This design was run with a modified .lib file in place of the original IHP SG13G2 PDK's. Gate delays, capacitances and power were changed (see the excerpt below), so these are not the results of the original IHP SG13G2. The PDK's .lef, .gds and wire RC files are unchanged.

$ cat src/rtl/tri_setup_seq_pkg.sv
// Shared definitions for the triangle-setup sequencer and its helpers.
package tri_setup_pkg;

  // Default coordinate width per axis and the exact difference width.
  localparam int COORD_W_DEFAULT = 11;
  localparam int DIFF_W_DEFAULT  = COORD_W_DEFAULT + 1;

  // Sequencer states.
  typedef enum logic [1:0] {
    ST_IDLE = 2'd0,
    ST_MIN  = 2'd1,
    ST_SUB  = 2'd2,
    ST_DONE = 2'd3
  } state_t;

  // Shared-subtractor operation indices; bit 0 selects the axis (0=x, 1=y).
  localparam logic [3:0] OP_P1P2_X  = 4'd0;
  localparam logic [3:0] OP_P1P2_Y  = 4'd1;
  localparam logic [3:0] OP_P2P3_X  = 4'd2;
  localparam logic [3:0] OP_P2P3_Y  = 4'd3;
  localparam logic [3:0] OP_P3P1_X  = 4'd4;
  localparam logic [3:0] OP_P3P1_Y  = 4'd5;
  localparam logic [3:0] OP_P1MIN_X = 4'd6;
  localparam logic [3:0] OP_P1MIN_Y = 4'd7;
  localparam logic [3:0] OP_P2MIN_X = 4'd8;
  localparam logic [3:0] OP_P2MIN_Y = 4'd9;
  localparam logic [3:0] OP_P3MIN_X = 4'd10;
  localparam logic [3:0] OP_P3MIN_Y = 4'd11;
  localparam int         NUM_OPS    = 12;

  // Minimum-vertex codes.
  localparam logic [1:0] MINP_P1 = 2'd0;
  localparam logic [1:0] MINP_P2 = 2'd1;
  localparam logic [1:0] MINP_P3 = 2'd2;

endpackage

$ cat src/rtl/tri_setup_seq_if.sv
// Triangle-in / setup-bundle-out handshake bundle for the sequencer.
interface tri_setup_seq_if #(
  parameter int COORD_W = tri_setup_pkg::COORD_W_DEFAULT,
  parameter int DIFF_W  = COORD_W + 1
) ();
  logic                  in_valid;
  logic                  in_ready;
  logic [2*COORD_W-1:0]  p1;
  logic [2*COORD_W-1:0]  p2;
  logic [2*COORD_W-1:0]  p3;
  logic                  out_valid;
  logic                  out_ready;
  logic [1:0]            minp;
  logic [2*DIFF_W-1:0]   diff_p1p2;
  logic [2*DIFF_W-1:0]   diff_p2p3;
  logic [2*DIFF_W-1:0]   diff_p3p1;
  logic [2*DIFF_W-1:0]   diff_p1min;
  logic [2*DIFF_W-1:0]   diff_p2min;
  logic [2*DIFF_W-1:0]   diff_p3min;
  logic                  busy;

  // Producer of triangles and consumer of bundles.
  modport master (
    output in_valid, p1, p2, p3, out_ready,
    input  in_ready, out_valid, minp, busy,
    input  diff_p1p2, diff_p2p3, diff_p3p1,
    input  diff_p1min, diff_p2min, diff_p3min
  );

  // The sequencer itself.
  modport slave (
    input  in_valid, p1, p2, p3, out_ready,
    output in_ready, out_valid, minp, busy,
    output diff_p1p2, diff_p2p3, diff_p3p1,
    output diff_p1min, diff_p2min, diff_p3min
  );
endinterface

$ cat src/rtl/tri_setup_seq_vtx_min_select.sv
// Combinational minimum-vertex selector: smallest y, then smallest x,
// then lowest index. Shared with the clipping stage.
module vtx_min_select
  import tri_setup_pkg::*;
#(
  parameter int COORD_W = COORD_W_DEFAULT
) (
  input  logic [2*COORD_W-1:0] i_p1,
  input  logic [2*COORD_W-1:0] i_p2,
  input  logic [2*COORD_W-1:0] i_p3,
  output logic [1:0]           o_minp
);

  // Strict ordering: a comes before b. Strictness keeps the lower index on a full tie.
  function automatic logic below(input logic [2*COORD_W-1:0] a,
                                 input logic [2*COORD_W-1:0] b);
    logic signed [COORD_W-1:0] ax, ay, bx, by;
    ax = a[2*COORD_W-1:COORD_W];
    ay = a[COORD_W-1:0];
    bx = b[2*COORD_W-1:COORD_W];
    by = b[COORD_W-1:0];
    return (ay < by) || ((ay == by) && (ax < bx));
  endfunction

  logic [2*COORD_W-1:0] w_best;

  // Running minimum across the three vertices in index order.
  always_comb begin
    w_best = i_p1;
    o_minp = MINP_P1;
    if (below(i_p2, w_best)) begin
      w_best = i_p2;
      o_minp = MINP_P2;
    end
    if (below(i_p3, w_best)) begin
      w_best = i_p3;
      o_minp = MINP_P3;
    end
  end

endmodule

$ cat src/rtl/tri_setup_seq.sv
// Triangle-setup sequencer: latches a triangle, picks its minimum vertex,
// then runs twelve subtractions through one shared subtractor and hands the
// whole result bundle to the edge-function stage.
module tri_setup_seq
  import tri_setup_pkg::*;
#(
  parameter int COORD_W = COORD_W_DEFAULT,
  parameter int DIFF_W  = COORD_W + 1
) (
  input logic            clk,
  input logic            rst_n,
  tri_setup_seq_if.slave bus
);

  state_t                    r_state;
  state_t                    w_state_nxt;
  logic                      w_in_ready;
  logic                      w_busy;

  logic [2*COORD_W-1:0]      r_p1, r_p2, r_p3;
  logic [1:0]                r_minp;
  logic [1:0]                w_minp;
  logic [3:0]                r_op;
  logic                      r_out_valid;
  logic signed [DIFF_W-1:0]  r_res [NUM_OPS];

  logic [2*COORD_W-1:0]      w_pmin;
  logic [2*COORD_W-1:0]      w_va, w_vb;
  logic signed [COORD_W-1:0] w_opa, w_opb;
  logic signed [DIFF_W-1:0]  w_ext_a, w_ext_b, w_sub;

  function automatic logic signed [COORD_W-1:0] vx(input logic [2*COORD_W-1:0] v);
    return v[2*COORD_W-1:COORD_W];
  endfunction

  function automatic logic signed [COORD_W-1:0] vy(input logic [2*COORD_W-1:0] v);
    return v[COORD_W-1:0];
  endfunction

  vtx_min_select #(.COORD_W(COORD_W)) u_min_sel (
    .i_p1   (r_p1),
    .i_p2   (r_p2),
    .i_p3   (r_p3),
    .o_minp (w_minp)
  );

  // State register.
  always_ff @(posedge clk or negedge rst_n) begin
    if (!rst_n) r_state <= ST_IDLE;
    else        r_state <= w_state_nxt;
  end

  // Next-state: one accept, one min cycle, twelve ops, then hold until taken.
  always_comb begin
    w_state_nxt = r_state;
    case (r_state)
      ST_IDLE: if (bus.in_valid)                 w_state_nxt = ST_MIN;
      ST_MIN:                                    w_state_nxt = ST_SUB;
      ST_SUB:  if (r_op == OP_P3MIN_Y)           w_state_nxt = ST_DONE;
      ST_DONE: if (r_out_valid && bus.out_ready) w_state_nxt = ST_IDLE;
      default:                                   w_state_nxt = ST_IDLE;
    endcase
  end

  // State-decoded handshake outputs.
  always_comb begin
    w_in_ready = (r_state == ST_IDLE);
    w_busy     = (r_state != ST_IDLE);
  end

  // Vertex latch on the accepting edge.
  always_ff @(posedge clk or negedge rst_n) begin
    if (!rst_n) begin
      r_p1 <= '0;
      r_p2 <= '0;
      r_p3 <= '0;
    end else if (r_state == ST_IDLE && bus.in_valid) begin
      r_p1 <= bus.p1;
      r_p2 <= bus.p2;
      r_p3 <= bus.p3;
    end
  end

  // Minimum vertex is captured at the end of the MIN cycle and held for the min ops.
  always_ff @(posedge clk or negedge rst_n) begin
    if (!rst_n)                 r_minp <= MINP_P1;
    else if (r_state == ST_MIN) r_minp <= w_minp;
  end

  // Op counter: cleared entering SUB, advances once per SUB cycle.
  always_ff @(posedge clk or negedge rst_n) begin
    if (!rst_n)                 r_op <= '0;
    else if (r_state == ST_MIN) r_op <= '0;
    else if (r_state == ST_SUB) r_op <= r_op + 4'd1;
  end

  // Operand mux: op[3:1] picks the vertex pair, op[0] picks the axis.
  always_comb begin
    w_pmin = r_p1;
    w_va   = r_p1;
    w_vb   = r_p2;
    case (r_minp)
      MINP_P2: w_pmin = r_p2;
      MINP_P3: w_pmin = r_p3;
      default: w_pmin = r_p1;
    endcase
    case (r_op[3:1])
      3'd0:    begin w_va = r_p1; w_vb = r_p2;   end
      3'd1:    begin w_va = r_p2; w_vb = r_p3;   end
      3'd2:    begin w_va = r_p3; w_vb = r_p1;   end
      3'd3:    begin w_va = r_p1; w_vb = w_pmin; end
      3'd4:    begin w_va = r_p2; w_vb = w_pmin; end
      3'd5:    begin w_va = r_p3; w_vb = w_pmin; end
      default: begin w_va = r_p1; w_vb = r_p2;   end
    endcase
    w_opa = r_op[0] ? vy(w_va) : vx(w_va);
    w_opb = r_op[0] ? vy(w_vb) : vx(w_vb);
  end

  // One extra bit after sign extension makes every difference exact.
  assign w_ext_a = {{(DIFF_W-COORD_W){w_opa[COORD_W-1]}}, w_opa};
  assign w_ext_b = {{(DIFF_W-COORD_W){w_opb[COORD_W-1]}}, w_opb};
  assign w_sub   = w_ext_a - w_ext_b;

  // Result file: each op's difference is written at the end of its cycle.
  always_ff @(posedge clk or negedge rst_n) begin
    if (!rst_n) begin
      for (int i = 0; i < NUM_OPS; i++) r_res[i] <= '0;
    end else if (r_state == ST_SUB) begin
      r_res[r_op] <= w_sub;
    end
  end

  // Output valid is registered from DONE and dropped on the handshake edge.
  always_ff @(posedge clk or negedge rst_n) begin
    if (!rst_n) r_out_valid <= 1'b0;
    else        r_out_valid <= (r_state == ST_DONE) && !(r_out_valid && bus.out_ready);
  end

  assign bus.in_ready   = w_in_ready;
  assign bus.busy       = w_busy;
  assign bus.out_valid  = r_out_valid;
  assign bus.minp       = r_minp;
  assign bus.diff_p1p2  = {r_res[OP_P1P2_X],  r_res[OP_P1P2_Y]};
  assign bus.diff_p2p3  = {r_res[OP_P2P3_X],  r_res[OP_P2P3_Y]};
  assign bus.diff_p3p1  = {r_res[OP_P3P1_X],  r_res[OP_P3P1_Y]};
  assign bus.diff_p1min = {r_res[OP_P1MIN_X], r_res[OP_P1MIN_Y]};
  assign bus.diff_p2min = {r_res[OP_P2MIN_X], r_res[OP_P2MIN_Y]};
  assign bus.diff_p3min = {r_res[OP_P3MIN_X], r_res[OP_P3MIN_Y]};

endmodule

$ cat src/flat_wrapper.sv
// flat-port wrapper written by rule: the top's interface ports become plain ports
module tri_setup_seq_flat import tri_setup_pkg::*;
#(
  parameter int COORD_W = COORD_W_DEFAULT,
  parameter int DIFF_W  = COORD_W + 1
)
  (clk, rst_n, bus_in_valid, bus_p1, bus_p2, bus_p3, bus_out_ready, bus_in_ready, bus_out_valid, bus_minp, bus_busy, bus_diff_p1p2, bus_diff_p2p3, bus_diff_p3p1, bus_diff_p1min, bus_diff_p2min, bus_diff_p3min);
  tri_setup_seq_if #(.COORD_W(COORD_W), .DIFF_W(DIFF_W)) bus_i ();
  input logic clk;
  input logic rst_n;
  input wire logic [$bits(bus_i.in_valid)-1:0] bus_in_valid;
  input wire logic [$bits(bus_i.p1)-1:0] bus_p1;
  input wire logic [$bits(bus_i.p2)-1:0] bus_p2;
  input wire logic [$bits(bus_i.p3)-1:0] bus_p3;
  input wire logic [$bits(bus_i.out_ready)-1:0] bus_out_ready;
  output wire logic [$bits(bus_i.in_ready)-1:0] bus_in_ready;
  output wire logic [$bits(bus_i.out_valid)-1:0] bus_out_valid;
  output wire logic [$bits(bus_i.minp)-1:0] bus_minp;
  output wire logic [$bits(bus_i.busy)-1:0] bus_busy;
  output wire logic [$bits(bus_i.diff_p1p2)-1:0] bus_diff_p1p2;
  output wire logic [$bits(bus_i.diff_p2p3)-1:0] bus_diff_p2p3;
  output wire logic [$bits(bus_i.diff_p3p1)-1:0] bus_diff_p3p1;
  output wire logic [$bits(bus_i.diff_p1min)-1:0] bus_diff_p1min;
  output wire logic [$bits(bus_i.diff_p2min)-1:0] bus_diff_p2min;
  output wire logic [$bits(bus_i.diff_p3min)-1:0] bus_diff_p3min;
  assign bus_i.in_valid = bus_in_valid;
  assign bus_i.p1 = bus_p1;
  assign bus_i.p2 = bus_p2;
  assign bus_i.p3 = bus_p3;
  assign bus_i.out_ready = bus_out_ready;
  assign bus_in_ready = bus_i.in_ready;
  assign bus_out_valid = bus_i.out_valid;
  assign bus_minp = bus_i.minp;
  assign bus_busy = bus_i.busy;
  assign bus_diff_p1p2 = bus_i.diff_p1p2;
  assign bus_diff_p2p3 = bus_i.diff_p2p3;
  assign bus_diff_p3p1 = bus_i.diff_p3p1;
  assign bus_diff_p1min = bus_i.diff_p1min;
  assign bus_diff_p2min = bus_i.diff_p2min;
  assign bus_diff_p3min = bus_i.diff_p3min;
  tri_setup_seq #(.COORD_W(COORD_W), .DIFF_W(DIFF_W)) u_core (.clk(clk), .rst_n(rst_n), .bus(bus_i));
endmodule
$ cat config.mk
export PLATFORM = ihp-sg13g2
export DESIGN_NAME = tri_setup_seq_flat
export DESIGN_NICKNAME = d
export VERILOG_FILES = /design/src/rtl/tri_setup_seq_pkg.sv /design/src/rtl/tri_setup_seq_if.sv /design/src/rtl/tri_setup_seq_vtx_min_select.sv /design/src/rtl/tri_setup_seq.sv /design/src/flat_wrapper.sv
export SDC_FILE = /design/constraint.sdc
export NUM_CORES = 1
export LEC_CHECK = 0
export BUFFER_PORTS_ARGS = -buffer_cell sg13g2_buf_2
export CAP_MARGIN = 20
export CORE_MARGIN = 17
export CORE_UTILIZATION = 25
export DETAILED_ROUTE_END_ITERATION = 8
export GPL_TIMING_DRIVEN = 0
export LIB_FILES = /design/modified/sg13g2_stdcell_typ_1p20V_25C.lib
export PLACE_DENSITY = 0.39
export SYNTH_ARGS = -nofsm -noshare
export SYNTH_HDL_FRONTEND = slang
export SYNTH_SLANG_ARGS = --single-unit
$ cat constraint.sdc
create_clock -name clk -period 4.1 [get_ports clk]
set_clock_uncertainty 0.1 [all_clocks]
set_input_delay 0.205 -clock clk [delete_from_list [all_inputs] [get_ports clk]]
set_output_delay 0.205 -clock clk [all_outputs]
set_load 0.1 [all_outputs]
$ cat ihp-sg13g2_excerpts/config.mk
# Excerpt of ihp-sg13g2/config.mk
# A value set with ?= is a default, which the design's own settings replace.
export DONT_USE_CELLS += \
sg13g2_lgcp_1 \
sg13g2_sighold \
sg13g2_slgcp_1 \
sg13g2_dfrbp_2
export IO_PLACER_V ?= Metal2
export IO_PLACER_H ?= Metal3
export MIN_ROUTING_LAYER    ?= Metal2
export MAX_ROUTING_LAYER    ?= Metal5
$ cat ihp-sg13g2_excerpts/tech.lef
# Excerpt of ihp-sg13g2/lef/sg13g2_tech.lef
LAYER Metal2
  TYPE ROUTING ;
  DIRECTION VERTICAL ;
  PITCH 0.48 ;
  WIDTH 0.20 ;
END Metal2
LAYER Metal3
  TYPE ROUTING ;
  DIRECTION HORIZONTAL ;
  PITCH 0.42 ;
  WIDTH 0.20 ;
END Metal3
LAYER Metal4
  TYPE ROUTING ;
  DIRECTION VERTICAL ;
  PITCH 0.48 ;
  WIDTH 0.20 ;
END Metal4
LAYER Metal5
  TYPE ROUTING ;
  DIRECTION HORIZONTAL ;
  PITCH 0.42 ;
  WIDTH 0.20 ;
END Metal5
# Excerpt of ihp-sg13g2/lef/sg13g2_stdcell.lef
SITE CoreSite
  CLASS CORE ;
  SIZE 0.48 BY 3.78 ;
END CoreSite
$ cat ihp-sg13g2_excerpts/setRC.tcl
# Excerpt of ihp-sg13g2/setRC.tcl
# Resistance in kohm and capacitance in pF, per um of wire. Final timing uses extracted values instead.
set_layer_rc -layer Metal2 -resistance 2.53519E-03 -capacitance 1.69121E-04
set_layer_rc -layer Metal3 -resistance 1.54329E-03 -capacitance 1.82832E-04
set_layer_rc -layer Metal4 -resistance 6.31424E-04 -capacitance 1.66454E-04
set_layer_rc -layer Metal5 -resistance 6.84051E-04 -capacitance 8.57431E-05
set_wire_rc -signal -resistance 2.07259E-03 -capacitance 1.73072E-04
set_wire_rc -clock -resistance 2.48603E-03 -capacitance 1.44812E-04
$ cat ihp-sg13g2_excerpts/modified/cells.lib
/* Modified .lib (not the original IHP SG13G2 values) */
/* Excerpt of the modified library that the flow read. It holds, for a selection of cell families,
   the type with the most total area after synthesis of the first run. Some cells of the worst setup
   path after synthesis of the first run are included. Some of that path's arcs have their delay
   table, with only the index points near the path's slews and loads. Of an arc's conditions, only
   those that set its delay on the path are kept. The other tables are samples, cut to their first
   index points. Everything else is left out. */
/* /design/modified/sg13g2_stdcell_typ_1p20V_25C.lib (modified) */
library (sg13g2_stdcell_typ_1p20V_25C) {
  delay_model : table_lookup;
  capacitive_load_unit (1,pf);
  leakage_power_unit : "1pW";
  time_unit : "1ns";
  voltage_unit : "1V";
  input_threshold_pct_fall : 50;
  input_threshold_pct_rise : 50;
  nom_voltage : 1.2;
  output_threshold_pct_fall : 50;
  output_threshold_pct_rise : 50;
  slew_lower_threshold_pct_fall : 20;
  slew_lower_threshold_pct_rise : 20;
  slew_upper_threshold_pct_fall : 80;
  slew_upper_threshold_pct_rise : 80;
  power_lut_template (POWER_7x7ds1) {
    variable_1 : input_transition_time;
    variable_2 : total_output_net_capacitance;
  }
  lu_table_template (TIMING_DELAY_7x7ds1) {
    variable_1 : input_net_transition;
    variable_2 : total_output_net_capacitance;
  }
  power_lut_template (passive_POWER_7x1ds1) {
    variable_1 : input_transition_time;
  }
  cell (sg13g2_a21oi_1) {
    area : 9.072;
    cell_leakage_power : 165.992;
    pin (Y) {
      direction : "output";
      function : "!((A1*A2)+B1)";
    }
    pin (A1) {
      direction : "input";
      capacitance : 0.0039181;
    }
    pin (A2) {
      direction : "input";
      capacitance : 0.00396434;
    }
    pin (B1) {
      direction : "input";
      capacitance : 0.00374178;
    }
  }
  cell (sg13g2_a221oi_1) {
    area : 14.5152;
    pin (Y) {
      direction : "output";
      function : "!((A1*A2)+(B1*B2)+C1)";
      timing () {
        related_pin : "B1";
        timing_sense : negative_unate;
        timing_type : combinational;
        when : "(A1 * !A2 * B2 * !C1)";
        cell_rise (TIMING_DELAY_7x7ds1) {
          index_1 ("0.0186, 0.0966, 0.174, 0.3294");
          index_2 ("0.001, 0.0234");
          values ( \
            "0.104025, 0.322893", \
            "0.133094, 0.355286", \
            "0.154329, 0.38359", \
            "0.185232, 0.438485" \
          );
        }
      }
    }
    pin (A1) {
      direction : "input";
      capacitance : 0.00385652;
    }
    pin (A2) {
      direction : "input";
      capacitance : 0.00390321;
    }
    pin (B1) {
      direction : "input";
      capacitance : 0.00380189;
    }
    pin (B2) {
      direction : "input";
      capacitance : 0.00392677;
    }
    pin (C1) {
      direction : "input";
      capacitance : 0.00371267;
    }
  }
  cell (sg13g2_and2_1) {
    area : 9.072;
    cell_leakage_power : 97.7031;
    pin (X) {
      direction : "output";
      function : "(A*B)";
      timing () {
        related_pin : "A";
        timing_sense : positive_unate;
        timing_type : combinational;
        cell_fall (TIMING_DELAY_7x7ds1) {
          index_1 ("0.0186, 0.0966");
          index_2 ("0.001, 0.0234, 0.039");
          values ( \
            "0.0828793, 0.165078, 0.216416", \
            "0.132208, 0.216456, 0.268002" \
          );
        }
      }
    }
    pin (A) {
      direction : "input";
      capacitance : 0.00226288;
    }
    pin (B) {
      direction : "input";
      capacitance : 0.00225715;
    }
  }
  cell (sg13g2_buf_1) {
    area : 7.2576;
    cell_leakage_power : 122.452;
    pin (X) {
      direction : "output";
      function : "A";
    }
    pin (A) {
      direction : "input";
      capacitance : 0.00242183;
    }
  }
  cell (sg13g2_buf_8) {
    area : 23.5872;
    pin (X) {
      direction : "output";
      function : "A";
      timing () {
        related_pin : "A";
        timing_sense : positive_unate;
        timing_type : combinational;
        cell_rise (TIMING_DELAY_7x7ds1) {
          index_1 ("0.0966, 0.174, 0.3294");
          index_2 ("0.001, 0.1872");
          values ( \
            "0.168621, 0.301851", \
            "0.212897, 0.349661", \
            "0.276919, 0.421717" \
          );
        }
      }
    }
    pin (A) {
      direction : "input";
      capacitance : 0.00916538;
    }
  }
  cell (sg13g2_dfrbpq_1) {
    area : 48.9888;
    cell_leakage_power : 454.359;
    pin (Q) {
      direction : "output";
      function : "IQ";
      timing () {
        related_pin : "CLK";
        timing_sense : non_unate;
        timing_type : rising_edge;
        cell_rise (TIMING_DELAY_7x7ds1) {
          index_1 ("0.0186, 0.0966");
          index_2 ("0.0648, 0.108, 0.18, 0.3");
          values ( \
            "0.532052, 0.720929, 1.03563, 1.55989", \
            "0.591941, 0.780942, 1.09584, 1.62113" \
          );
        }
      }
    }
    pin (CLK) {
      direction : "input";
      capacitance : 0.00365598;
      internal_power () {
        rise_power (passive_POWER_7x1ds1) {
          index_1 ("0.0186, 0.0966, 0.174");
          values ( \
            "0.00784323, 0.00756895, 0.0075877" \
          );
        }
      }
    }
    pin (D) {
      direction : "input";
      capacitance : 0.0018739;
    }
    pin (RESET_B) {
      direction : "input";
      capacitance : 0.00671439;
    }
    ff (IQ,IQN) {
      clear : "RESET_B'";
      clocked_on : "CLK";
      next_state : "D";
    }
  }
  cell (sg13g2_inv_1) {
    area : 5.4432;
    cell_leakage_power : 66.7834;
    pin (Y) {
      direction : "output";
      function : "!(A)";
      timing () {
        related_pin : "A";
        timing_sense : negative_unate;
        timing_type : combinational;
        cell_rise (TIMING_DELAY_7x7ds1) {
          index_1 ("0.0186, 0.0966, 0.174");
          index_2 ("0.001, 0.0234");
          values ( \
            "0.0345487, 0.142627", \
            "0.0669201, 0.213997", \
            "0.0830916, 0.27053" \
          );
        }
      }
    }
    pin (A) {
      direction : "input";
      capacitance : 0.0028101;
    }
  }
  cell (sg13g2_mux2_1) {
    area : 18.144;
    cell_leakage_power : 359.655;
    pin (X) {
      direction : "output";
      function : "(!S*A0)+(S*A1)";
      timing () {
        related_pin : "A0";
        timing_sense : positive_unate;
        timing_type : combinational;
        cell_rise (TIMING_DELAY_7x7ds1) {
          index_1 ("0.0186, 0.0966, 0.174");
          index_2 ("0.001, 0.0234, 0.039");
          values ( \
            "0.103424, 0.195873, 0.253983", \
            "0.149915, 0.242799, 0.301036", \
            "0.181552, 0.275605, 0.334029" \
          );
        }
      }
      internal_power () {
        related_pin : "S";
        rise_power (POWER_7x7ds1) {
          index_1 ("0.0186, 0.0966");
          index_2 ("0.001, 0.0234, 0.039");
          values ( \
            "0.00889523, 0.00926822, 0.00929517", \
            "0.00880572, 0.0091598, 0.00921703" \
          );
        }
      }
    }
    pin (A0) {
      direction : "input";
      capacitance : 0.00266933;
    }
    pin (A1) {
      direction : "input";
      capacitance : 0.00276923;
    }
    pin (S) {
      direction : "input";
      capacitance : 0.0048483;
    }
  }
  cell (sg13g2_nand2_1) {
    area : 7.2576;
    cell_leakage_power : 99.9321;
    pin (Y) {
      direction : "output";
      function : "!(A*B)";
    }
    pin (A) {
      direction : "input";
      capacitance : 0.00346312;
    }
    pin (B) {
      direction : "input";
      capacitance : 0.00357374;
    }
  }
  cell (sg13g2_nand4_1) {
    area : 10.8864;
    pin (Y) {
      direction : "output";
      function : "!(A*B*C*D)";
      timing () {
        related_pin : "B";
        timing_sense : negative_unate;
        timing_type : combinational;
        cell_fall (TIMING_DELAY_7x7ds1) {
          index_1 ("0.0186, 0.0966, 0.174");
          index_2 ("0.001, 0.0234");
          values ( \
            "0.0861801, 0.30153", \
            "0.117496, 0.340282", \
            "0.139799, 0.37703" \
          );
        }
      }
    }
    pin (A) {
      direction : "input";
      capacitance : 0.00344524;
    }
    pin (B) {
      direction : "input";
      capacitance : 0.00361241;
    }
    pin (C) {
      direction : "input";
      capacitance : 0.00363488;
    }
    pin (D) {
      direction : "input";
      capacitance : 0.00359921;
    }
  }
  cell (sg13g2_nor2_1) {
    area : 7.2576;
    cell_leakage_power : 107.801;
    pin (Y) {
      direction : "output";
      function : "!(A+B)";
      timing () {
        related_pin : "A";
        timing_sense : negative_unate;
        timing_type : combinational;
        cell_rise (TIMING_DELAY_7x7ds1) {
          index_1 ("0.0186, 0.0966, 0.174");
          index_2 ("0.001, 0.0234, 0.039");
          values ( \
            "0.0478206, 0.197125, 0.299473", \
            "0.0747961, 0.232606, 0.335298", \
            "0.0894535, 0.263563, 0.367566" \
          );
        }
      }
    }
    pin (A) {
      direction : "input";
      capacitance : 0.0035576;
    }
    pin (B) {
      direction : "input";
      capacitance : 0.0034153;
    }
  }
  cell (sg13g2_o21ai_1) {
    area : 9.072;
    cell_leakage_power : 129.173;
    pin (Y) {
      direction : "output";
      function : "!((A1+A2)*B1)";
      timing () {
        related_pin : "A1";
        timing_sense : negative_unate;
        timing_type : combinational;
        cell_fall (TIMING_DELAY_7x7ds1) {
          index_1 ("0.174, 0.3294");
          index_2 ("0.001, 0.0234");
          values ( \
            "0.109661, 0.251684", \
            "0.135993, 0.31055" \
          );
        }
      }
      internal_power () {
        related_pin : "B1";
        rise_power (POWER_7x7ds1) {
          index_1 ("0.0186, 0.0966");
          index_2 ("0.001, 0.0234, 0.039");
          values ( \
            "0.00134639, 0.00175468, 0.00174862", \
            "0.00122446, 0.00156704, 0.00159802" \
          );
        }
      }
    }
    pin (A1) {
      direction : "input";
      capacitance : 0.00394471;
    }
    pin (A2) {
      direction : "input";
      capacitance : 0.0039085;
    }
    pin (B1) {
      direction : "input";
      capacitance : 0.00375527;
    }
  }
  cell (sg13g2_or3_1) {
    area : 12.7008;
    cell_leakage_power : 124.361;
    pin (X) {
      direction : "output";
      function : "(A+B+C)";
      timing () {
        related_pin : "B";
        timing_sense : positive_unate;
        timing_type : combinational;
        cell_rise (TIMING_DELAY_7x7ds1) {
          index_1 ("0.0186, 0.0966");
          index_2 ("0.001, 0.0234, 0.039");
          values ( \
            "0.0718506, 0.149237, 0.19971", \
            "0.11698, 0.19509, 0.245596" \
          );
        }
      }
    }
    pin (A) {
      direction : "input";
      capacitance : 0.00290554;
    }
    pin (B) {
      direction : "input";
      capacitance : 0.00283095;
    }
    pin (C) {
      direction : "input";
      capacitance : 0.00269145;
    }
  }
  cell (sg13g2_xnor2_1) {
    area : 14.5152;
    cell_leakage_power : 206.453;
    pin (Y) {
      direction : "output";
      function : "!(A^B)";
    }
    pin (A) {
      direction : "input";
      capacitance : 0.00719589;
    }
    pin (B) {
      direction : "input";
      capacitance : 0.00651304;
    }
  }
  cell (sg13g2_xor2_1) {
    area : 14.5152;
    pin (X) {
      direction : "output";
      function : "(A^B)";
      timing () {
        related_pin : "A";
        timing_sense : positive_unate;
        timing_type : combinational;
        when : "!B";
        cell_rise (TIMING_DELAY_7x7ds1) {
          index_1 ("0.6408, 1.263, 2.5074");
          index_2 ("0.001, 0.0234");
          values ( \
            "0.392158, 0.627083", \
            "0.516565, 0.761846", \
            "0.682227, 0.952315" \
          );
        }
      }
    }
    pin (A) {
      direction : "input";
      capacitance : 0.00735395;
    }
    pin (B) {
      direction : "input";
      capacitance : 0.00657358;
    }
  }
}
# results with the modified .lib
# Word-level counts from Yosys, hierarchy flattened
# Index checks and enable logic that the tools add are counted.
[word_totals]
register_bits = 219
input_bits = 70
out_inout_bits = 149
[classes]
add_sub_neg = 2
order_cmp = 6
eq_ne = 16
mux = 17
bitwise = 1
n_reduce_logical = 16
[op_table]
columns = ["cell", "count"]
rows = [
  ["$bwmux 144", 1],
  ["$pmux 22 s2", 2],
  ["$pmux 22 s3", 1],
  ["$demux 12 s4", 1],
  ["$lt 11x11->1", 4],
  ["$eq 11x11->1", 2],
  ["$mux 11", 2],
  ["$mux 22", 1],
  ["$mux 12", 1],
  ["$sub 11x11->12", 1],
  ["$mux 2", 4],
  ["$mux 4", 2],
  ["$pmux 2 s4", 1],
  ["$eq 2x2->1 const B", 3],
  ["$eq 3x2->1 const B", 2],
  ["$eq 3x3->1 const B", 2],
  ["$logic_and 1x1->1", 6],
  ["$ge 5x5->1 const B", 1],
  ["$lt 5x1->1 const B", 1],
  ["$not 4->5", 1],
  ["$add 4x1->4 const B", 1],
  ["$eq 2x1->1 const B", 2],
  ["$eq 4x4->1 const B", 1],
  ["$ne 2x2->1 const B", 2],
  ["other kinds (10)", 13],
]

# Longest topological paths before layout
# Gate-level depths: netlist of the first run.
[depth]
depth_word = 8
depth_mapped = 18
ltp_nobuf = 12

# Hierarchy
# From an unflattened synthesis of the first run, not the netlist that was laid out.
[hier_totals]
cells_unflattened = 1432
area_unflattened_um2 = 22916.4
[by_module_without_submodules]
columns = ["module", "instances", "cells_per_inst", "area_each_um2", "seq_area_each_um2"]
rows = [
  ["tri_setup_seq", 1, 1167, 20320.3, 10728.5],
  ["vtx_min_select", 1, 265, 2596.1, 0.0],
]

# Least setup slack after synthesis of the first run
# No wires, ideal clock.
[synth_timing]
kind = "reg-to-reg"
startpoint = "register u_core.r_minp[0], in the netlist u_core.bus.minp[0]"
endpoint = "register u_core.r_res (netlist bit u_core.bus.diff_p2p3[11])"
arrival_ns = 3.718
required_ns = 3.774
path_slack_ns = 0.056
stages_incl_launch_ff = 16
cell_sequence = "dfrbpq_1 xor2_1 a21oi_1 or2_1 buf_2 a221oi_1 o21ai_1 a21o_1 and2_1 o21ai_1 nand4_1 a221oi_1 buf_8 buf_8 or3_1 nand4_1"
[synth_between]
elab_chain_cells = 6
[synth_lines]
columns = ["element", "line_no", "rtl"]
rows = [
  ["start: declaration", "tri_setup_seq.sv:21", "logic [1:0] r_minp;"],
  ["start signal: assignment", "tri_setup_seq.sv:87", "else if (r_state == ST_MIN) r_minp <= w_minp;"],
  ["$eq 2x2->1 or $eq 2x1->1 (tied branches)", "tri_setup_seq.sv:102", "case (r_minp)"],
  ["$pmux 22 s2 (*)", "tri_setup_seq.sv:102", ""],
  ["$pmux 22 s3 (*)", "tri_setup_seq.sv:107", "case (r_op[3:1])"],
  ["$mux 11 (*)", "tri_setup_seq.sv:117", "w_opb = r_op[0] ? vy(w_vb) : vx(w_vb);"],
  ["$sub 11x11->12 (*)", "tri_setup_seq.sv:123", "assign w_sub = w_ext_a - w_ext_b;"],
  ["$bwmux 144 (*)", "tri_setup_seq.sv:130", "r_res[r_op] <= w_sub;"],
  ["end signal: indexed assignment", "tri_setup_seq.sv:130", ""],
  ["end: declaration", "tri_setup_seq.sv:25", "logic signed [DIFF_W-1:0] r_res [NUM_OPS];"],
]
# Every way passes the cells marked *; elsewhere a longest branch is shown, timed or not.
# A chain may end at the register's enable or synchronous reset.

# Worst setup path in the final report of the first run
[layout_timing]
startpoint = "register u_core.r_op[3]"
endpoint = "register u_core.r_res (netlist bit u_core.bus.diff_p1p2[22])"
[layout_between]
elab_chain_cells = 6
[layout_lines]
columns = ["element", "line_no", "rtl"]
rows = [
  ["start: declaration", "tri_setup_seq.sv:23", "logic [3:0] r_op;"],
  ["start signal: assignment", "tri_setup_seq.sv:94", "else if (r_state == ST_SUB) r_op <= r_op + 4'd1;"],
  ["$eq 3x2->1, or another cell as far along", "tri_setup_seq.sv:107", ""],
  ["$reduce_or 3->1 (no line), or another cell as far along", "--", ""],
  ["$pmux 22 s3, or another cell as far along", "tri_setup_seq.sv:107", ""],
  ["$mux 11, or another cell as far along", "tri_setup_seq.sv:117", ""],
  ["$sub 11x11->12 or $demux 12 s4 (tied branches)", "tri_setup_seq.sv:123, tri_setup_seq.sv:130", ""],
  ["$bwmux 144 (*)", "tri_setup_seq.sv:130", ""],
]
# Marked as above.

# The excerpt's cells in the synthesized netlist of the first run
[synth_cells_by_type]
columns = ["cell", "count", "area_um2"]
rows = [
  ["dfrbpq_1", 219, 10728.5],
  ["mux2_1", 115, 2086.6],
  ["o21ai_1", 207, 1877.9],
  ["nand2_1", 254, 1843.4],
  ["buf_1", 111, 805.6],
  ["nor2_1", 94, 682.2],
  ["a21oi_1", 70, 635.0],
  ["or3_1", 50, 635.0],
  ["a221oi_1", 31, 450.0],
  ["buf_8", 17, 401.0],
  ["nand4_1", 34, 370.1],
  ["inv_1", 58, 315.7],
  ["xnor2_1", 18, 261.3],
  ["and2_1", 22, 199.6],
  ["xor2_1", 11, 159.7],
  ["other types (19)", 316, 3167.6],
  ["all cells", 1627, 24619.2],
]

# Cell delays on the worst setup path before layout of the first run
# No wires, ideal clock.
[synth_path_start]
kind = "reg-to-reg"
launch_clk_at_ns = 0.0000
[synth_arcs]
columns = ["cell", "arc", "edges", "input_slew_ns", "fanout", "load_cap_pF", "arc_delay_ns", "out_arrival_ns"]
rows = [
  ["dfrbpq_1", "CLK->Q", "rise->rise", 0.0000, 5, 0.1174, 0.7479, 0.7479],
  ["xor2_1", "A->X", "rise->rise", 0.7589, 2, 0.0075, 0.4848, 1.2327],
  ["a21oi_1", "A2->Y", "rise->fall", 0.3013, 4, 0.0140, 0.2111, 1.4438],
  ["or2_1", "A->X", "fall->fall", 0.1448, 1, 0.0028, 0.1625, 1.6063],
  ["buf_2", "A->X", "fall->fall", 0.0341, 9, 0.0329, 0.2003, 1.8066],
  ["a221oi_1", "B1->Y", "fall->rise", 0.1117, 2, 0.0081, 0.2086, 2.0152],
  ["o21ai_1", "A1->Y", "rise->fall", 0.1920, 3, 0.0092, 0.1662, 2.1814],
  ["a21o_1", "A2->X", "fall->fall", 0.1114, 4, 0.0114, 0.1814, 2.3628],
  ["and2_1", "A->X", "fall->fall", 0.0573, 1, 0.0036, 0.1172, 2.4800],
  ["o21ai_1", "B1->Y", "fall->rise", 0.0361, 1, 0.0037, 0.0507, 2.5307],
  ["nand4_1", "B->Y", "rise->fall", 0.0953, 3, 0.0149, 0.2554, 2.7860],
  ["a221oi_1", "B1->Y", "fall->rise", 0.2428, 1, 0.0093, 0.2571, 3.0431],
  ["buf_8", "A->X", "rise->rise", 0.2080, 9, 0.0710, 0.2790, 3.3221],
  ["buf_8", "A->X", "rise->rise", 0.0992, 10, 0.0287, 0.1900, 3.5120],
  ["or3_1", "B->X", "rise->rise", 0.0563, 1, 0.0037, 0.1032, 3.6152],
  ["nand4_1", "B->Y", "rise->fall", 0.0396, 1, 0.0019, 0.1032, 3.7184],
]
[synth_capture]
arrival_ns = 3.7184
required_ns = 3.7740
path_slack_ns = 0.0556

# results with the modified .lib
==> summary.txt, run 1 <==
Cells and area
  • Area Overhead vs Synth: 34.8%
  • # nets final: 2254
  • Layout cell share with drive strength beyond 1: 22.4%
  • Diodes inserted: 0

Floorplan
  • Die height: 348 µm
  • Io pins: 219
  • Die area: 0.121 mm²
  • Tap Cells: 0
  • Std-Cell Rows: 82
  • Core area: approximately 0.1 mm²
  • Chip width: between 300 and 400 µm
  • Initial core utilization: 25.3%

STA
  • Unrepaired setup endpoints after global routing: yes
  • Setup-violating endpoint count in the final report: 96
  • Worst Tran Pin Value: 0.719 ns
  • Final WS setup: -0.453 ns
  • Final setup TNS: -28.02 ns
  • Max-slew violations: 0
  • Slew HR: 71.3%
  • Final min period: 4.55 ns
  • Max Clk Rate: 220 MHz
  • Max-fanout violation count: 0
  • Final hold viol count: 0
  • Fin crit share: 111%

Worst setup path
  • Worst setup EP type: register
  • CP required: 4.34 ns
  • R2R Path Start: u_core.r_op[3]
  • Worst EP arrival: between 4 and 5 ns
  • Startpoint types: register
  • Crit-path max FO: 8
  • R2r endpoint: u_core.bus.diff_p1p2[22]
  • Crit-path cells: buf_8, buf_16, nor2_2, buf_8, buf_16, buf_16, buf_16, a221oi_1, o21ai_1, nand4_1, buf_4, nand3_1, o21ai_1, o21ai_1, nand4_1, buf_4, a221oi_1, buf_8, buf_16, buf_16, buf_16, or3_1, nand4_1
  • CP Class: register to register
  • Critical path's slowest cell: dfrbpq_2
  • R2R cell count: 23
  • Most Frequent Cell on Critical Path: buf_16
  • Critical Path Max Stage Delay: 0.34 ns
  • Worst reg2reg setup slack: -0.45 ns

Flow run
  • Max-Cap Viols: 0

Global route
  • Final global-route overflow total: 0
  • Initial antenna violation count: 0
  • Global Route Usage Sum: a little under a tenth
  • Global-route wire length before repair: 123 mm
  • Largest net degree at the start of global routing: 9
  • Vias in the first global route: about 14000

Place
  • Port Buffers: roughly 220
  • HPWL Detailed: between 70 and 80 mm
  • Routability congestion estimate: 0.515

Logic synthesis
  • Syn. warnings: 1
  • Synth Register Bits: 219
  • Synth area leader: dfrbpq_1
  • Synth top area share: between 40% and 50%
  • Yosys cell types: 34
  • Simple-gate share of the synthesized area: a little under a quarter
  • Sequential-to-total area share from yosys stat: 43.6%
  • Post-synthesis mux area share: 8.63%
  • Top_reg_cell synth: dfrbpq_1
  • Compound-Gate Fraction of Synth Area: 15.4%
  • Cells after Synth: 1627
  • Mean Syn Cell Area: 15.1 µm²
  • Largest family of logic cells by synthesized area: simple AND/OR/NAND/NOR gates
  • Synth Net Count: 1697
  • Syn Std Cell Area: around 0.025 mm²
  • Top post-synthesis cells by area: dfrbpq_1, mux2_1, o21ai_1
  • XOR/XNOR Fraction of Synth Area: ~1.7%

Run status
  • Failing checks: setup timing
  • Status: finished, violations left

Clock network
  • Clk root buf: buf_16
  • CTS tree: done
  • Inserted Clock Buffers: 33
  • Clk buf depth: 3
  • Clock-pin slew of the registers on the worst-case setup and hold paths: 0.06 ns
  • Clock sink total: roughly 220
  • H-tree levels: 2
  • Clk Latency, worst-skew pair: 0.56 ns

Hold path
  • Hold-critical path depth: 2
  • Hold Path Sink: u_core.bus.diff_p2min[18]
  • Worst hold start: u_core.bus.diff_p2min[18]
  • Worst min-delay path class: register to register

Route
  • Final ANT Viol Nets: 0
  • DRT iter0 DRCs: approximately 1000
  • Total number of vias: 14100
  • DR DRC count: 0
  • WL per Instance: 40.0 µm
  • Avg Vias per Cell: 6.48
  • First-pass detailed-route iteration total: 5
  • Routed WL: 87.3 mm
[layout by cell type (no fill, tap or decap), types with 4 or more instances in the layout]
| master | count |
|---|---|
| buf_1 | 220 |
| nand3_1 | 62 |
| nand2b_1 | 34 |
| xnor2_1 | 18 |
| nor4_1 | 7 |
| or2_1 | 19 |
| or3_1 | 50 |
| nor2_2 | 7 |
| and4_1 | 4 |
| nor3_1 | 25 |
| xor2_1 | 11 |
| nor2_1 | 90 |
| a21oi_1 | 64 |
| dfrbpq_2 | 5 |
| nor2b_1 | 20 |
| buf_8 | 58 |
| buf_4 | 26 |
| o21ai_1 | 207 |
| and2_1 | 22 |
| a21o_1 | 14 |
| a22oi_1 | 58 |
| dlygate4sd3_1 | 67 |
| nand2_2 | 11 |
| inv_1 | 56 |
| buf_16 | 65 |
| mux2_1 | 115 |
| a21oi_2 | 7 |
| nand4_1 | 34 |
| dfrbpq_1 | 214 |
| buf_2 | 295 |
| nand3b_1 | 4 |
| a221oi_1 | 31 |
| nand2_1 | 243 |
[through the flow]
stage               cells  setup WS, ns  utilization [%]  cell area [µm²]  hold WS, ns
floorplan            1627        0.0556                -            24600        0.258
global placement     1845         -3.57             27.4            26600        0.329
detailed placement   2003         -3.06             28.6            27700        0.334
CTS                  2171        -0.434             33.7            32700        0.358
global route         2183        -0.626             34.2            33200        0.370
finish               2183        -0.453             34.2            33200        0.353
[worst max-delay path by stage]
stage                            start                         to  slack, ns  depth (start not counted)
global route            u_core.r_op[3]   u_core.bus.diff_p1p2[22]      -0.63                         23
CTS                     u_core.r_op[3]  u_core.bus.diff_p1min[22]      -0.43                         23
detailed placement      u_core.r_op[3]  u_core.bus.diff_p1min[22]      -3.06                         21
finish                  u_core.r_op[3]   u_core.bus.diff_p1p2[22]      -0.45                         23
floorplan           u_core.bus.minp[0]   u_core.bus.diff_p2p3[11]       0.06                         15
global placement                 rst_n  u_core.bus.diff_p2min[12]      -3.57                          1
[cells by family (layout without fill, tap and decap cells)]
group                     after synthesis  in the layout
xor gates and xnor gates               29             29
muxes                                 116            116
buffers and inverters                 235            791
and+or+nand+nor                       646            646
AOI/OAI and AO/OA                     382            382
DFF                                   219            219
[sequential cells by signal (all words and copies together) (netlist names)]
signal and count:
u_core.r_op 4, u_core.bus.diff_p1p2 24, u_core.bus.diff_p3p1 24, u_core.r_p2 22, u_core.bus.minp 2, u_core.r_p1 22, u_core.bus.out_valid 1, u_core.bus.diff_p2p3 24
u_core.bus.diff_p3min 24, u_core.r_p3 22, u_core.bus.diff_p2min 24, u_core.bus.diff_p1min 24, u_core.r_state 2
[layer usage]
metal / global-route usage (%) / up-vias / wire (µm)
Metal1: - / 6928 / -
Metal2: 21.9 / 6824 / 44300
Metal3: 15.1 / 386 / 39800
Metal4: 0.309 / 7 / 3190
Metal5: 0 / - / 45
[cell usage after synthesis, types with 28 or more instances]
master    count
inv_1        58
buf_2        42
nand4_1      34
or3_1        50
o21ai_1     207
nand3_1      62
nand2b_1     35
buf_1       111
nand2_1     254
a21oi_1      70
nor3_1       28
a221oi_1     31
mux2_1      115
nor2_1       94
dfrbpq_1    219
a22oi_1      58
[critical path: cells and delay by family, from the launching register on]
kind                   cells  cell delay [ns]
buffers and inverters     12             2.20
AOI/OAI and AO/OA          5             0.83
DFF                        1             0.34
and+or+nand+nor            6             0.86
[layout make-up]
| cell class | instances | area (µm²) |
|---|---|---|
| Clock buffer | 34 | 1540 |
| Buffer | 164 | 1950 |
| Timing Repair Buffer | 533 | 6570 |
| Fill cell | 6438 | 64000 |
| Sequential cell | 219 | 10700 |
| Multi-Input combinational cell | 1173 | 12100 |
| Inverter | 60 | 345 |
[repair_timing]
| item | CTS | global route |
|---|---|---|
| setup buffers | 74 | 30 |
| endpoints found under the setup margin | 150 | 149 |
| pin swaps | 95 | 57 |
| hold buffers | 67 | 0 |
| endpoints found under the hold margin | 67 | 0 |
| resized for setup | 273 | 56 |
Power of run 1 is not shown: default switching activity piles up to over one toggle a cycle in this logic, so the estimate is an artifact.
==> run 2: changes to the inputs <==
Settings changed: ABC_AREA from default to 1, BUFFER_PORTS_ARGS -buffer_cell sg13g2_buf_2 to default, DONT_BUFFER_PORTS from default to 1, PLACE_DENSITY 0.39 to 0.37.
# results with the modified .lib
==> run 2 against run 1 <==
  * The run ends with hold timing, setup timing unresolved
  * Count of clock-buffer cells in the layout unchanged
  * Wire length is 33% lower
  * Sequential share of layout area is 11 points higher
  * Die area shrank 18%
  * Synthesized area down 20%
  * Final area decreased by 24%
  * Fmax is 5.5% higher
  * Synthesized cell count decreased by 26%
  * Register-to-register slack improved by 0.24 ns
  * Highest routed layer is now Metal4
==> summary.txt, run 2 <==
Run status
  • Status: finished, violations left
  • Failing checks: hold timing, setup timing

Worst setup path
  • Setup crit start: u_core.r_op[2]
  • Worst reg2reg setup slack: -0.21 ns
  • Crit-path max FO: 8
  • R2R cell count: 25
  • Startpoint types: register
  • Capture point of the worst path: u_core.bus.diff_p2p3[20]
  • R2r endpoint: u_core.bus.diff_p2p3[20]
  • R2R Path Start: u_core.r_op[2]
  • Worst setup EP type: register
  • CP required: 4.35 ns
  • Worst EP arrival: approximately 4.6 ns
  • CP Class: register to register

Place
  • Port Buffers: 0
  • Instance area at placement: 0.0203 mm²
  • HPWL Detailed: 45.4 mm
  • Routability congestion estimate: roughly 0.49

Logic synthesis
  • Top post-synthesis cells by area: dfrbpq_1, a21oi_1, mux2_1
  • Sequential-to-total area share from yosys stat: 54.2%
  • Yosys cell types: 32
  • Compound-Gate Fraction of Synth Area: 12.5%
  • Top_reg_cell synth: dfrbpq_1
  • Mean Syn Cell Area: about 16 µm²
  • Synth top area share: 54.2%
  • Synth top cells by count: dfrbpq_1, nor2_1, a21oi_1, nand2_1, mux2_1
  • Syn. warnings: 1
  • Syn Std Cell Area: about 0.02 mm²
  • Cells after Synth: roughly 1200
  • Synth Register Bits: 219
  • XOR/XNOR Fraction of Synth Area: 0.807%
  • Post-synthesis mux area share: under 10%
  • Simple-gate share of the synthesized area: between 10% and 20%
  • Synth Net Count: 1273
  • Synth area leader: dfrbpq_1
  • Largest family of logic cells by synthesized area: simple AND/OR/NAND/NOR gates
  • Count leader, synth: dfrbpq_1

Global route
  • Global Route Usage Sum: 7.53%
  • Vias in the first global route: 9529
  • Global-route wire length before repair: 81.7 mm
  • Final global-route overflow total: 0
  • Largest net degree at the start of global routing: 220
  • Initial antenna violation count: 0

Cells and area
  • Layout cell share with drive strength beyond 1: around a fifth
  • Area Overhead vs Synth: 26.8%
  • Diodes inserted: 0
  • # nets final: 1520
  • Final Cell Area: 0.0251 mm²
  • Util after Layout: 32.4%
  • Filler Cell Count: a little over 5000
  • Most frequent cells in the layout: nor2_1, dfrbpq_1, a21oi_1, nand2_1, buf_1
  • Most common cell after layout, fill and taps aside: nor2_1

Floorplan
  • Std-Cell Rows: 73
  • Core area: 0.0775 mm²
  • Tap Cells: 0
  • Io pins: 219
  • Die height: roughly 320 µm
  • Die area: roughly 0.099 mm²
  • Chip width: 315 µm
  • Initial core utilization: 25.5%

Route
  • DR DRC count: 0
  • Routed WL: a little under 60 mm
  • First-pass detailed-route iteration total: 5
  • Final ANT Viol Nets: 0
  • WL per Instance: roughly 40 µm
  • Avg Vias per Cell: 6.29
  • DRT iter0 DRCs: 445
  • Total number of vias: 9117

STA
  • Final min period: 4.31 ns
  • Setup-violating endpoint count in the final report: 54
  • Final hold viol count: 64
  • Slew HR: 56.3%
  • Fin crit share: 105%
  • Max Clk Rate: 232 MHz
  • Max-fanout violation count: 0
  • Unrepaired setup endpoints after global routing: yes
  • Final setup TNS: -6.16 ns
  • Worst Tran Pin Value: 1.10 ns
  • Hold WS: -0.169 ns
  • Max-slew violations: 0
  • Final WS setup: -0.215 ns

Flow run
  • Max-Cap Viols: 0

Clock network
  • Inserted Clock Buffers: 33
  • Clock-pin slew of the registers on the worst-case setup and hold paths: 0.06 ns
  • Clock sink total: 219
  • Clk root buf: buf_16
  • Clk buf depth: 3
  • CTS tree: done
  • H-tree levels: 2
  • Clk Latency, worst-skew pair: 0.55 ns

Hold path
  • Worst min-delay path class: input pin to async pin
run 2: cell count changes after synthesis, sizes merged, moves of 25 or more:
cell	delta
o21ai	-185
a21oi	+119
nand3	-25
mux2	-29
nand2	-96
inv	+27
nand4	-33
nor2	+121
or3	-50
a221oi	-26
buf	-96
run 2: worst min path at each step:
stage                 start                       end  slack (ns)  depth (start not counted)
2_1_floorplan         rst_n  u_core.bus.diff_p1min[0]        0.26                          0
3_3_place_gp      bus_p1[8]            u_core.r_p1[8]        0.27                          2
3_5_place_dp      bus_p1[8]            u_core.r_p1[8]        0.27                          2
4_1_cts        bus_in_valid           u_core.r_p3[21]        0.15                          3
5_1_grt        bus_in_valid           u_core.r_p3[21]        0.17                          3
6_report              rst_n           u_core.r_p3[12]       -0.17                          0
run 2: routing by layer:
| metal | track usage, % | share of wire (%) | wire length [µm] |
|---|---|---|---|
| Metal2 | 18.1 | 52 | 30500 |
| Metal3 | 12.3 | 46 | 26700 |
| Metal4 | 0.244 | 2.4 | 1380 |
| Metal5 | 0 | 0 | 0 |
run 2: layout make-up:
cell class | instances | area (µm²) | share of cell area, %
Clock buffer | 34 | 1540 | 6.15
Inverter | 87 | 537 | 2.14
Sequential cell | 219 | 10800 | 42.9
Buffer | 73 | 893 | 3.56
Multi-Input combinational cell | 818 | 8120 | 32.4
Timing Repair Buffer | 218 | 3220 | 12.8
run 2: cells by family after synthesis:
logic type / Yosys count
muxes: 86
buffers and inverters: 166
and+or+nand+nor: 462
DFF: 219
xor gates and xnor gates: 11
AOI/OAI and AO/OA: 259
run 2: per-stage QoR:
step           hold slack [ns]  instances  setup slack (ns)
6_report                -0.169       1449            -0.215
5_1_grt                  0.169       1449            -0.497
4_1_cts                  0.147       1419            -0.308
3_5_place_dp             0.269       1271             -2.17
3_3_place_gp             0.268       1203             -1.06
2_1_floorplan            0.258       1203            0.0885
run 2: timing repair:
| item | CTS | global route |
|---|---|---|
| setup endpoints to repair | 146 | 135 |
| hold buffers | 67 | 0 |
| setup buffers | 53 | 58 |
| pin swaps | 23 | 26 |
| endpoints found under the hold margin | 69 | 0 |
| gates resized for setup | 178 | 122 |
run 2: worst max-delay path, stage by stage (launching register included):
cell and delay [ns]:
dfrbpq_2 0.32, buf_8 0.17, inv_8 0.06, nor2_2 0.12, nand2_2 0.09, o21ai_1 0.13, buf_8 0.26, nor2_2 0.07
buf_8 0.18, buf_16 0.15, nand2_2 0.05, nand2_2 0.07, o21ai_1 0.23, xor2_1 0.37, nor2_2 0.10, a21oi_2 0.10
nor2b_2 0.06, nor2b_2 0.08, nor2b_2 0.06, nor3_2 0.12, nor3_2 0.08, nor2_2 0.12, xor2_1 0.42, buf_8 0.32
buf_16 0.17, mux2_1 0.13
Power of run 2 is left out for the same reason.
==> run 3: changes to the inputs <==
Settings changed: CAP_MARGIN 20 to default, SETUP_SLACK_MARGIN from default to 0.3, SKIP_LAST_GASP from default to 1.
# results with the modified .lib
==> run 3 against run 2 <==
  * The flow still finishes with violations (hold timing, setup timing)
  * Setup slack worse by 0.065 ns
  * Register-to-register slack worse by 0.07 ns
  * Critical path depth unchanged
  * Critical endpoint unchanged
  * Sequential share of layout area down 0.83 points
  * Count of clock-buffer cells in the layout unchanged
  * Via count up 1.7%
  * Critical path type unchanged
  * Final cell count up 1.7%
  * Final area up 1.9%
  * Die area unchanged
  * Worst hold slack worse by 0.0071 ns
==> summary.txt, run 3 (synthesized netlist as in run 2, its figures left out) <==
Run status
  • Status: finished, violations left
  • Failing checks: hold timing, setup timing

Global route
  • Global-route wire length before repair: 82.6 mm
  • Final global-route overflow total: 0
  • Vias in the first global route: 9670
  • Initial antenna violation count: 0
  • Largest net degree at the start of global routing: 220
  • Global Route Usage Sum: 7.61%

Worst setup path
  • Startpoint types: register
  • R2R cell count: 25
  • CP Class: register to register
  • CP required: 4.34 ns
  • Worst setup EP type: register
  • Critical path's slowest cell: dfrbpq_2
  • Critical Path Max Stage Delay: 0.59 ns
  • Most Frequent Cell on Critical Path: nor2b_2
  • Worst EP arrival: 4.62 ns
  • Crit-path max FO: 8

Clock network
  • Clk root buf: buf_16
  • Clock sink total: 219
  • Clock-pin slew of the registers on the worst-case setup and hold paths: 0.05 ns
  • Clk Latency, worst-skew pair: 0.56 ns
  • Inserted Clock Buffers: 33
  • Clk buf depth: 3
  • H-tree levels: 2
  • CTS tree: done

STA
  • Setup-violating endpoint count in the final report: 98
  • Fin crit share: 107%
  • Unrepaired setup endpoints after global routing: yes
  • Hold WS: -0.176 ns
  • Worst Tran Pin Value: 0.821 ns
  • Slew HR: 67.3%
  • Max Clk Rate: 228 MHz
  • Final min period: 4.38 ns
  • Max-fanout violation count: 0
  • Final hold viol count: 75
  • Max-slew violations: 0
  • Final WS setup: -0.280 ns

Cells and area
  • Final Cell Area: 0.0256 mm²
  • Layout cell share with drive strength beyond 1: 20.7%
  • Most common cell after layout, fill and taps aside: nor2_1
  • Area Overhead vs Synth: 29.2%
  • Non-Filler Instances: 1473
  • Diodes inserted: 0
  • Most frequent cells in the layout: nor2_1, dfrbpq_1, nand2_1, a21oi_1, buf_1
  • # nets final: 1544

Floorplan
  • Io pins: around 220
  • Std-Cell Rows: 73
  • Core area: 0.0775 mm²
  • Chip width: 315 µm
  • Initial core utilization: 25.5%
  • Tap Cells: 0
  • Die area: 0.0994 mm²
  • Die height: roughly 320 µm

Place
  • Placed cell count: 1271
  • Instance area at placement: between 0.02 and 0.025 mm²
  • Routability congestion estimate: 0.489
  • HPWL Detailed: 45.4 mm
  • Port Buffers: 0

Route
  • Routed length on Metal2: 31.3 mm
  • Metal4 Routed Length: 1.10 mm
  • Avg Vias per Cell: 6.29
  • DRT iter0 DRCs: 391
  • Final ANT Viol Nets: 0
  • WL Metal3: between 20 and 30 mm
  • Routed WL: 59.2 mm
  • Total number of vias: 9272
  • WL per Instance: 40.2 µm
  • DR DRC count: 0
  • Max Used Layer: Metal4
  • First-pass detailed-route iteration total: 4

Flow run
  • Max-Cap Viols: 0

Hold path
  • Worst min-delay path class: input pin to async pin
==> run 3: cell types whose count changed in the layout (fill, tap and decap cells not counted), moves of 4 or more <==
cell,change
a21oi_1,-25
inv_1,+4
a21oi_2,+25
buf_1,+9
buf_8,+6
inv_2,-4
buf_2,+5
==> run 3: layer usage <==
| layer | up-vias | track usage (%) |
|---|---|---|
| Metal1 | 4712 | - |
| Metal2 | 4407 | 18.4 |
| Metal3 | 153 | 12.5 |
| Metal4 | 0 | 0.141 |
| Metal5 | - | 0 |
==> run 3: metrics by stage <==
stage               setup WS, ns  setup TNS (ns)  utilization (%)
finish                    -0.280          -14.74             33.0
global route              -0.635          -56.29             33.0
detailed placement         -1.85         -138.51             26.2
floorplan                  0.382               0                -
CTS                       -0.319          -18.25             32.1
global placement          -0.679          -37.30             25.5
==> run 3: cell type report <==
class | instances | area, µm²
plain buffers | 79 | 996
clock buffers | 34 | 1540
fillers | 5017 | 51900
inverters | 87 | 530
multi-input cells | 818 | 8240
flip-flops and latches | 219 | 10800
repair buffers | 236 | 3490
==> run 3: worst paths after layout <==
| kind | slack (ns) | start | end |
|---|---|---|---|
| worst max-delay path | -0.28 | u_core.bus.minp[1] | u_core.bus.diff_p2p3[20] |
| worst min-delay path | -0.18 | rst_n | u_core.r_p3[12] |
| worst max register to register | -0.28 | u_core.bus.minp[1] | u_core.bus.diff_p2p3[20] |
| worst min register to register | 0.42 | u_core.r_p1[11] | u_core.r_p1[11] |
| max in group asynchronous | 3.68 | rst_n | u_core.bus.diff_p3p1[7] |
| min in group clk | 0.14 | bus_in_valid | u_core.r_p3[21] |
==> run 3: repair_timing <==
| action | 4_1_cts | 5_1_grt |
|---|---|---|
| endpoints found under the setup margin | 147 | 164 |
| pin swaps | 19 | 21 |
| endpoints found under the hold margin | 69 | 0 |
| resized for setup | 267 | 70 |
| hold buffers | 67 | 0 |
| setup buffers | 78 | 21 |
==> run 3: critical path, delay by kind of cell, from the launching register on <==
kind | cells | cell delay, ns
and+or+nand+nor | 13 | 1.34
buffers and inverters | 7 | 1.27
DFF | 1 | 0.59
AOI/OAI and AO/OA | 3 | 0.53
xor gates and xnor gates | 1 | 0.23
muxes | 1 | 0.13
Power of run 3 is left out for the same reason.
